### config.mk
export PLATFORM = ihp-sg13g2
export DESIGN_NAME = counter_bn
export DESIGN_NICKNAME = d
export VERILOG_FILES = /design/src/rtl/counter_bn.sv
export SDC_FILE = /design/constraint.sdc
export NUM_CORES = 1
export LEC_CHECK = 0
export BUFFER_PORTS_ARGS = -buffer_cell sg13g2_buf_4
export CORE_MARGIN = 35
export CORE_UTILIZATION = 35
export DETAILED_ROUTE_END_ITERATION = 10
export PLACE_DENSITY_LB_ADDON = 0.05
export RECOVER_POWER = 100
export SETUP_SLACK_MARGIN = 0.05
export SKIP_CTS_REPAIR_TIMING = 1
export SYNTH_ARGS = -nofsm -noshare
export SYNTH_HDL_FRONTEND = slang
export SYNTH_SLANG_ARGS = --single-unit
export TNS_END_PERCENT = 1
### constraint.sdc
create_clock -name cn_clk -period 3.6 [get_ports cn_clk]
set_input_delay 1.08 -clock cn_clk [delete_from_list [all_inputs] [get_ports cn_clk]]
set_output_delay 1.08 -clock cn_clk [all_outputs]
set_load 0.02 [all_outputs]
### src/rtl/counter_bn.sv
// counter_bn: WIDTH-generic up/down/step/load counter.
// It can saturate at the range limits or wrap around, and it has a carry-in /
// terminal-count pair so that several stages can be chained into a wider counter.
// cn_Q, cn_load and cn_rco are registered. cn_tc is combinational, so a chained
// stage sees the carry in the same cycle as the stage that drives it.

module counter_bn #(
    parameter int WIDTH = 8,
    parameter int STEP  = 3
) (
    input  logic             cn_clk,
    input  logic             cn_reset_n,
    input  logic             cn_enable,
    input  logic             cn_cin,
    input  logic [1:0]       cn_mode,
    input  logic             cn_sat,
    input  logic [WIDTH-1:0] cn_D,
    output logic [WIDTH-1:0] cn_Q,
    output logic             cn_load,
    output logic             cn_rco,
    output logic             cn_tc
);

    localparam logic [1:0]     MODE_UP   = 2'b00;
    localparam logic [1:0]     MODE_DOWN = 2'b01;
    localparam logic [1:0]     MODE_STEP = 2'b10;
    localparam logic [1:0]     MODE_LOAD = 2'b11;
    localparam logic [WIDTH:0] ONE_W     = (WIDTH+1)'(1);
    localparam logic [WIDTH:0] STEP_W    = (WIDTH+1)'(STEP);

    logic [WIDTH-1:0] q_r;
    logic             load_r;
    logic             rco_r;

    logic [WIDTH:0]   inc_s;
    logic [WIDTH:0]   up_sum_s;
    logic [WIDTH:0]   dn_diff_s;
    logic             event_s;
    logic [WIDTH-1:0] count_s;
    logic [WIDTH-1:0] limit_s;
    logic [WIDTH-1:0] q_nxt_s;
    logic             load_nxt_s;
    logic             rco_nxt_s;
    logic             tc_s;

    // Arithmetic is done one bit wider than the count, so that bit WIDTH
    // holds the carry (up) or the borrow (down).
    always_comb begin
        inc_s     = (cn_mode == MODE_STEP) ? STEP_W : ONE_W;
        up_sum_s  = {1'b0, q_r} + inc_s;
        dn_diff_s = {1'b0, q_r} - inc_s;
        if (cn_mode == MODE_DOWN) begin
            event_s = dn_diff_s[WIDTH];
            count_s = dn_diff_s[WIDTH-1:0];
            limit_s = {WIDTH{1'b0}};
        end else begin
            event_s = up_sum_s[WIDTH];
            count_s = up_sum_s[WIDTH-1:0];
            limit_s = {WIDTH{1'b1}};
        end
    end

    // Terminal count drives the next stage's carry-in. It never asserts in load mode.
    always_comb begin
        tc_s = cn_enable & cn_cin & event_s & (cn_mode != MODE_LOAD);
    end

    // Next-state selection. Enable comes first, then load, then gated counting.
    always_comb begin
        q_nxt_s    = q_r;
        load_nxt_s = 1'b0;
        rco_nxt_s  = 1'b0;
        if (!cn_enable) begin
            q_nxt_s = q_r;
        end else begin
            case (cn_mode)
                MODE_LOAD: begin
                    q_nxt_s    = cn_D;
                    load_nxt_s = 1'b1;
                end
                MODE_UP, MODE_DOWN, MODE_STEP: begin
                    if (cn_cin) begin
                        rco_nxt_s = event_s;
                        if (cn_sat && event_s) begin
                            q_nxt_s = limit_s;
                        end else begin
                            q_nxt_s = count_s;
                        end
                    end else begin
                        q_nxt_s = q_r;
                    end
                end
                default: begin
                    q_nxt_s = q_r;
                end
            endcase
        end
    end

    // State register. Reset clears the count and both pulse flags at once.
    always_ff @(posedge cn_clk or negedge cn_reset_n) begin
        if (!cn_reset_n) begin
            q_r    <= {WIDTH{1'b0}};
            load_r <= 1'b0;
            rco_r  <= 1'b0;
        end else begin
            q_r    <= q_nxt_s;
            load_r <= load_nxt_s;
            rco_r  <= rco_nxt_s;
        end
    end

    assign cn_Q    = q_r;
    assign cn_load = load_r;
    assign cn_rco  = rco_r;
    assign cn_tc   = tc_s;

endmodule

# Yosys cells after proc, flatten, opt, wreduce, memory -nomap -nowiden
# Cells that the tools add are included.
# word_totals
reg_bits,10
latchBits,0
mem_bits_rw,0
romBits,0
input_bits,15
output_inout_bits,11
elab_cells,29
n_memories,0
# op_classes
add_sub_neg,2
mul,0
div,0
magnitude_cmp,0
n_eq_ne,5
shifts,0
n_mux,12
bitwise_logic,3
n_reduce_logical,4
# ops
cell,count
8-bit two-way mux,4
8-bit one-hot mux with 2 select lines,1
8-bit by 2-bit adder with 9-bit output,1
8-bit by 2-bit subtractor with 9-bit output,1
1-bit two-way mux,6
2-bit == test (second input constant),2
2-bit inequality test (second input constant),2
1-bit bitwise AND,3
3-bit OR reduction,1
2-bit by 1-bit == test with 1-bit output (second input constant),1
2-bit logical NOT,1
2-bit two-way mux,1
2-bit AND reduction,1
1-bit logical AND,1

# Depth between registers and ports, before layout
# Gate-level depths: netlist (run 1).
# logic_depth
ltp_word,8
mapped_depth,7
ltp_nobuf,6

# Worst setup path after synthesis (run 1)
# Ideal clock, no wire load.
# synth_timing
path_type,input to output
start,input cn_mode[1]
end,output cn_tc
arrival_ns,1.762
required_ns,2.520
slack_ns,0.758
cell_stages,5
n_path_buf,1
cell_sequence,nor2b_2 -> a221oi_1 -> buf_4 -> o21ai_1 -> and4_2
# synth_between
elab_chain_len,6
elab_cells_between_ends,9
cone_classes,add/sub (2); eq/ne (3); mux (2); bitwise (2)
# synth_rtl
element,line,text
start: declaration,15,"input logic [1:0] cn_mode,"
2-bit == test,49,inc_s = (cn_mode == MODE_STEP) ? STEP_W : ONE_W;
2-bit two-way mux,49,
8-bit by 2-bit adder with 9-bit output or 8-bit by 2-bit subtractor with 9-bit output (tied branches),"50, 51",
1-bit two-way mux,52,if (cn_mode == MODE_DOWN) begin
1-bit bitwise AND,65,tc_s = cn_enable & cn_cin & event_s & (cn_mode != MODE_LOAD);
1-bit bitwise AND (*),65,
end: declaration,21,output logic cn_tc
# Mark *: on every way between the ends. The rest lies on a longest branch, timed or not.

# Worst setup path in the final report (run 1)
# layout_timing
start,input cn_mode[0]
end,output cn_tc
# The elaborated chain is that of the path after synthesis.

==> impl_metrics.tcl, run 1 <==
set metrics [dict create \
    multi_input_area_um2 907.2 \
    clk_latency_ns 0.16 \
    ys_types 30 \
    wl_per_cell_um 27.28 \
    drc 0 \
    cts_tree "done" \
    yosysTopAreaCellShare_pct 32.65 \
    r2r-start "cn_Q[0]" \
    grt_first_pass_wirelength_um 5616 \
    place.port_buffers 25 \
    first_pass_iters 4 \
    switching_share_pct 34.97 \
    cts_buffer_depth 2 \
    finalHoldViolCount 0 \
    syn2layout_area_growth_pct 17.53 \
    std_cell_rows 16 \
    fin_ws_ns 0.4668 \
    fmax_ghz 0.3192 \
    rr_worst_depth 7 \
    cts_sinks 10 \
    ir_drop_uv 1985 \
    netlist_area_mm2 0.001501 \
    syn_area_per_cell_um2 13.40 \
    finalWirelength_um 3874 \
    holdPathEnd "cn_Q[0]" \
    gp_congestion 0.5079 \
    overflow 0 \
    via_count 865 \
    num-fill-cells 259 \
    dp_hpwl_um 3193 \
    synth_comb_area_leader "simple AND/OR/NAND/NOR gates" \
    startpoint_type "primary input" \
    synth-simple-area-share_pct 35.79 \
    rsz0062_at_grt "no" \
    drive_gt1_share_pct 13.38 \
    coreArea_mm2 0.003948 \
    wl_metal3_um 1888 \
    relSlewSlack_pct 88.04 \
    crit_required_ns 2.52 \
    rr_endpoint "cn_Q[0]" \
    p_comb_share_pct 37.4 \
    layout_min_cycle_time_ns 3.133 \
    power.density_mw_per_mm2 248.0 \
    ant_nets 0 \
    synthMuxAreaShare_pct 2.539 \
    dieWidth_um 135.5 \
    maxSlewViolCount 0 \
    hp-class "reg -> reg" \
    io_pins 26 \
    crit_fanout 8 \
    synthXorXnorAreaFrac_pct 1.935 \
    seqPwrFrac_pct 53.3 \
    maxCapViolCount 0 \
    cp_data_arrival_time_ns 2.05 \
    dieHeight_um 135.5 \
    tns_ns 0 \
    crit_path_end_kind "output pin" \
    pre_cts_ws_ns 0.5536 \
    yosysTopAreaCell "dfrbpq_1" \
    rrSetupSlack_ns 2.18 \
    clock_skew_ns 0.009409 \
    routed_via_density 6.092 \
    yosys_warnings 1 \
    wl_metal2_um 1946 \
    synth_nets 127 \
    num_antenna_cells 0 \
    crit_type "in -> out" \
    synth-seq-cells 10 \
    synthCells 112 \
    root_buffer "buf_2" \
    metal4_wirelength_um 39 \
    drt_iter0_drc 37 \
    synthTopCellsByCount "nor2_1 (12), o21ai_1 (12), a21oi_1 (11), dfrbpq_1 (10), nand2_1 (8)" \
    drv_fanout 0 \
    leakage_nw 141.8 \
    worstHoldPathCells 2 \
    clkTransAtPathRegs_ns 0.07 \
    htreeDepth 1 \
    p_sw_uw 152.9 \
    tightest_slew_ns 0.3000 \
    antenna_found_initial 0 \
    period_share_pct 87.03 \
    synth_flop_cell "dfrbpq_1" \
    initial_core_util_pct 38.01 \
    cts_buffers 3 \
    grt_use_total_pct 2.818 \
    nNetsFinal 159 \
    finalSetupViolations 0 \
    ys_seq_area_share_pct 32.65 \
    status "complete, no violations" \
    grt_max_degree 9 \
    worstHoldStart "cn_Q[0]" \
    ys_top_cells_by_area "dfrbpq_1 (33%), o21ai_1 (7.3%), a21oi_1 (6.7%), nor2_1 (5.8%), nand2_1 (3.9%)" \
    grt_pass1_vias 849 \
    register_area_um2 489.9 \
    die_area_mm2 0.01835 \
    internal_power_uw 284.3 \
    clkPwrFrac_pct 9.3 \
    n_tap_cell 0 \
    synth-compound-area-share_pct 20.79 \
]
-- worst max-delay path by stage --
stage,from,endpoint,slack (ns),cells past startpoint
floorplan,cn_mode[1],cn_tc,0.76,5
global placement,cn_mode[0],cn_tc,0.59,6
detailed placement,cn_mode[0],cn_tc,0.55,6
CTS,cn_mode[0],cn_tc,0.55,6
global route,cn_mode[0],cn_tc,0.37,6
finish,cn_mode[0],cn_tc,0.47,6
-- through the flow --
step	instances	utilization [%]	area (um^2)	hold WS (ns)	total power [mW]
2_1_floorplan	112	-	1501	0.3596	0.3492
3_3_place_gp	139	46.60	1840	0.2980	0.4285
3_5_place_dp	139	46.60	1840	0.3120	0.4282
4_1_cts	142	47.29	1867	0.3307	0.4697
5_1_grt	142	44.67	1764	0.3669	0.4680
6_report	142	44.67	1764	0.3237	0.4373
-- logic make-up after synthesis --
kind of cell	Yosys count
and+or+nand+nor	58
DFF	10
AOI/OAI and AO/OA	31
muxes	2
buffers and inverters	9
xor gates and xnor gates	2
-- power by group through the flow --
stage,Combinational [mW],Clock (mW),Sequential [mW]
detailed placement,0.190,0,0.238
global placement,0.190,0,0.239
floorplan,0.100,0,0.249
CTS,0.192,0.0426,0.235
global route,0.183,0.0466,0.239
finish,0.164,0.0407,0.233
-- registers in the layout, indices dropped and copies added (netlist names) --
signal,count
cn_Q,8
cn_load,1
cn_rco,1
-- layout by cell type (no fill, tap or decap), types with 2 or more instances in the layout --
cell       n
buf_2      3
buf_1     19
nand3b_1   2
a221oi_1   3
buf_4     12
inv_1      5
and3_1     2
nand4_1    3
dfrbpq_1  10
nand3_1    4
nor2_1    13
nor2b_1    6
nand2b_1   2
and2_1     5
a21o_1     2
a21oi_1   11
nor3_1     5
nand2_1    9
o21ai_1   12
or2_1      4
a22oi_1    3
-- layer usage --
layer / vias to the layer above / track usage [%] / share of wire (%)
Metal5: - / 0 / 0
Metal4: 0 / 0 / 1.0
Metal3: 8 / 4.902 / 49
Metal2: 395 / 6.528 / 50
Metal1: 462 / - / -
-- worst max-delay path, stage by stage --
cell and delay (ns):
buf_1 0.13, nor2b_1 0.21, nand4_1 0.14, o21ai_1 0.13
and4_2 0.24, buf_1 0.13
-- final cells by class --
class | count | share of cell area, %
Sequential cell | 10 | 27.78
Multi-Input combinational cell | 93 | 51.44
Inverter | 5 | 1.543
Clock buffer | 3 | 1.543
Timing Repair Buffer | 31 | 17.70
(Power assumes the default switching activity.)
==> run 2, diff against run 1 <==
--- a/config.mk
+++ b/config.mk
@@ -8,6 +8,7 @@
 export BUFFER_PORTS_ARGS = -buffer_cell sg13g2_buf_4
 export CORE_MARGIN = 35
 export CORE_UTILIZATION = 35
+export CTS_BUF_LIST = sg13g2_buf_4
 export DETAILED_ROUTE_END_ITERATION = 10
 export PLACE_DENSITY_LB_ADDON = 0.05
 export RECOVER_POWER = 100
==> run 2 against run 1 <==
Net effect:
- flip-flop and latch count is the same
- critical endpoint unchanged
- sequential power is essentially flat
- worst hold slack lost 0.0059 ns
- clock skew shrank 0.0044 ns
- die area is the same
- design area grew 0.93%
- count of clock-buffer cells in the layout is the same
- critical path type unchanged
- first-iteration DRC count shrank 2.7%
- setup slack lost 0.012 ns
- via count is the same
==> impl_metrics.tcl, run 2 (same netlist as run 1, synthesis figures left out) <==
set metrics [dict create \
    status "complete, no violations" \
    finalSetupViolations 0 \
    cts_tree "done" \
    crit_type "in -> out" \
    rrSetupSlack_ns 2.19 \
    clock_skew_ns 0.005026 \
    instances_no_fill 142 \
    via_count 865 \
    seqPwrFrac_pct 51.7 \
    clkTransAtPathRegs_ns 0.04 \
    cpPeakStageDelay_ns 0.24 \
    final_core_util_pct 45.08 \
    worstHoldStart "cn_Q[0]" \
    total_power_uw 453.0 \
    tightest_slew_ns 0.2987 \
    final_cell_mix "buf_1 (19), buf_4 (15), nor2_1 (13)" \
    grtUsagemetal2_pct 6.503 \
    r2r-start "cn_Q[0]" \
    finalWirelength_um 3893 \
    coreArea_mm2 0.003948 \
    drt_iter0_drc 36 \
    ant_nets 0 \
    rsz0062_at_grt "no" \
    dp_cells 139 \
    gp_congestion 0.5079 \
    clk_latency_ns 0.17 \
    num_antenna_cells 0 \
    startpoint_type "primary input" \
    crit_required_ns 2.52 \
    crit_top_cell "buf_1" \
    relSlewSlack_pct 88.09 \
    n_tap_cell 0 \
    die_area_mm2 0.01835 \
    num-fill-cells 255 \
    clkPwrFrac_pct 12.3 \
    drv_fanout 0 \
    crit_path_cell_trace "buf_1 > nor2b_1 > nand4_1 > o21ai_1 > and4_2 > buf_1" \
    p_comb_share_pct 36.0 \
    nNetsFinal 159 \
    grt_max_degree 9 \
    cp_data_arrival_time_ns 2.07 \
    pre_cts_ws_ns 0.5536 \
    crit_fanout 8 \
    busiest_layer "Metal2" \
    maxSlewViolCount 0 \
    tns_ns 0 \
    dieHeight_um 135.5 \
    final_common_cell "buf_1" \
    cp_slowest_cell "and4_2" \
    grt_first_pass_wirelength_um 5644 \
    hp-class "reg -> reg" \
    dieWidth_um 135.5 \
    maxCapViolCount 0 \
    cts_buffer_depth 2 \
    crit_path_start "cn_mode[0]" \
    crit_path_end_kind "output pin" \
    ir_drop_uv 1511 \
    drc 0 \
    fmax_ghz 0.3180 \
    metal4_usage_pct 0 \
    root_buffer "buf_4" \
    leakage_nw 141.9 \
    dp_hpwl_um 3193 \
    grt_use_total_pct 2.829 \
    std_cell_rows 16 \
    use_metal3_pct 4.961 \
    cts_sinks 10 \
    grt_pass1_vias 850 \
    finalHoldViolCount 0 \
    largest_register_ffs 8 \
    routed_via_density 6.092 \
    cts_buffers 3 \
    fin_ws_ns 0.4549 \
    wl_per_cell_um 27.42 \
    first_pass_iters 4 \
    syn2layout_area_growth_pct 18.62 \
    antenna_found_initial 0 \
    io_pins 26 \
    initial_core_util_pct 38.01 \
    htreeDepth 1 \
    switching_share_pct 33.96 \
    p_sw_uw 153.8 \
    power.density_mw_per_mm2 254.5 \
    overflow 0 \
    place.port_buffers 25 \
    internal_power_uw 299.1 \
    drive_gt1_share_pct 13.38 \
    layout_min_cycle_time_ns 3.145 \
    period_share_pct 87.36 \
]
==> run 2: cell types whose count changed in the layout (fill, tap and decap cells not counted) <==
| cell | change |
|---|---|
| buf_2 | -3 |
| buf_4 | +3 |
==> run 2: metal layers <==
layer	vias up	wire, um
Metal1	462	-
Metal4	0	27
Metal5	-	0
Metal3	9	1871
Metal2	394	1993
==> run 2: final timing paths <==
path / to / depth (start not counted)
max: cn_tc / 6
min reg2reg: cn_Q[0] / 2
max reg2reg: cn_Q[0] / 7
max in group asynchronous: cn_Q[7] / 2
min: cn_Q[0] / 2
min in group asynchronous: cn_Q[4] / 1
==> run 2: critical path, delay by kind of cell <==
family	cells	cell delay, ns
AO/OA/AOI/OAI	1	0.13
buffers and inverters	2	0.26
AND/OR/NAND/NOR	3	0.60
==> run 2: layout make-up <==
| type | instances | area [um^2] | area share, % |
|---|---|---|---|
| clock buffers | 3 | 43.55 | 2.446 |
| inverters | 5 | 27.22 | 1.529 |
| flip-flops and latches | 10 | 489.9 | 27.52 |
| multi-input cells | 93 | 907.2 | 50.97 |
| repair buffers | 31 | 312.1 | 17.53 |
==> run 2: through the flow <==
| stage | area (um^2) | hold WS (ns) |
|---|---|---|
| after floorplan | 1501 | 0.3596 |
| after global placement | 1840 | 0.2980 |
| after detailed placement | 1840 | 0.3120 |
| after CTS | 1883 | 0.3241 |
| after global routing | 1780 | 0.3591 |
| final | 1780 | 0.3178 |
==> run 2: power groups by stage <==
stage | sequential [mW] | combinational, mW | clock (mW)
3_5_place_dp | 0.238 | 0.190 | 0
5_1_grt | 0.240 | 0.183 | 0.0622
3_3_place_gp | 0.239 | 0.190 | 0
4_1_cts | 0.236 | 0.192 | 0.0575
2_1_floorplan | 0.249 | 0.100 | 0
6_report | 0.234 | 0.163 | 0.0556
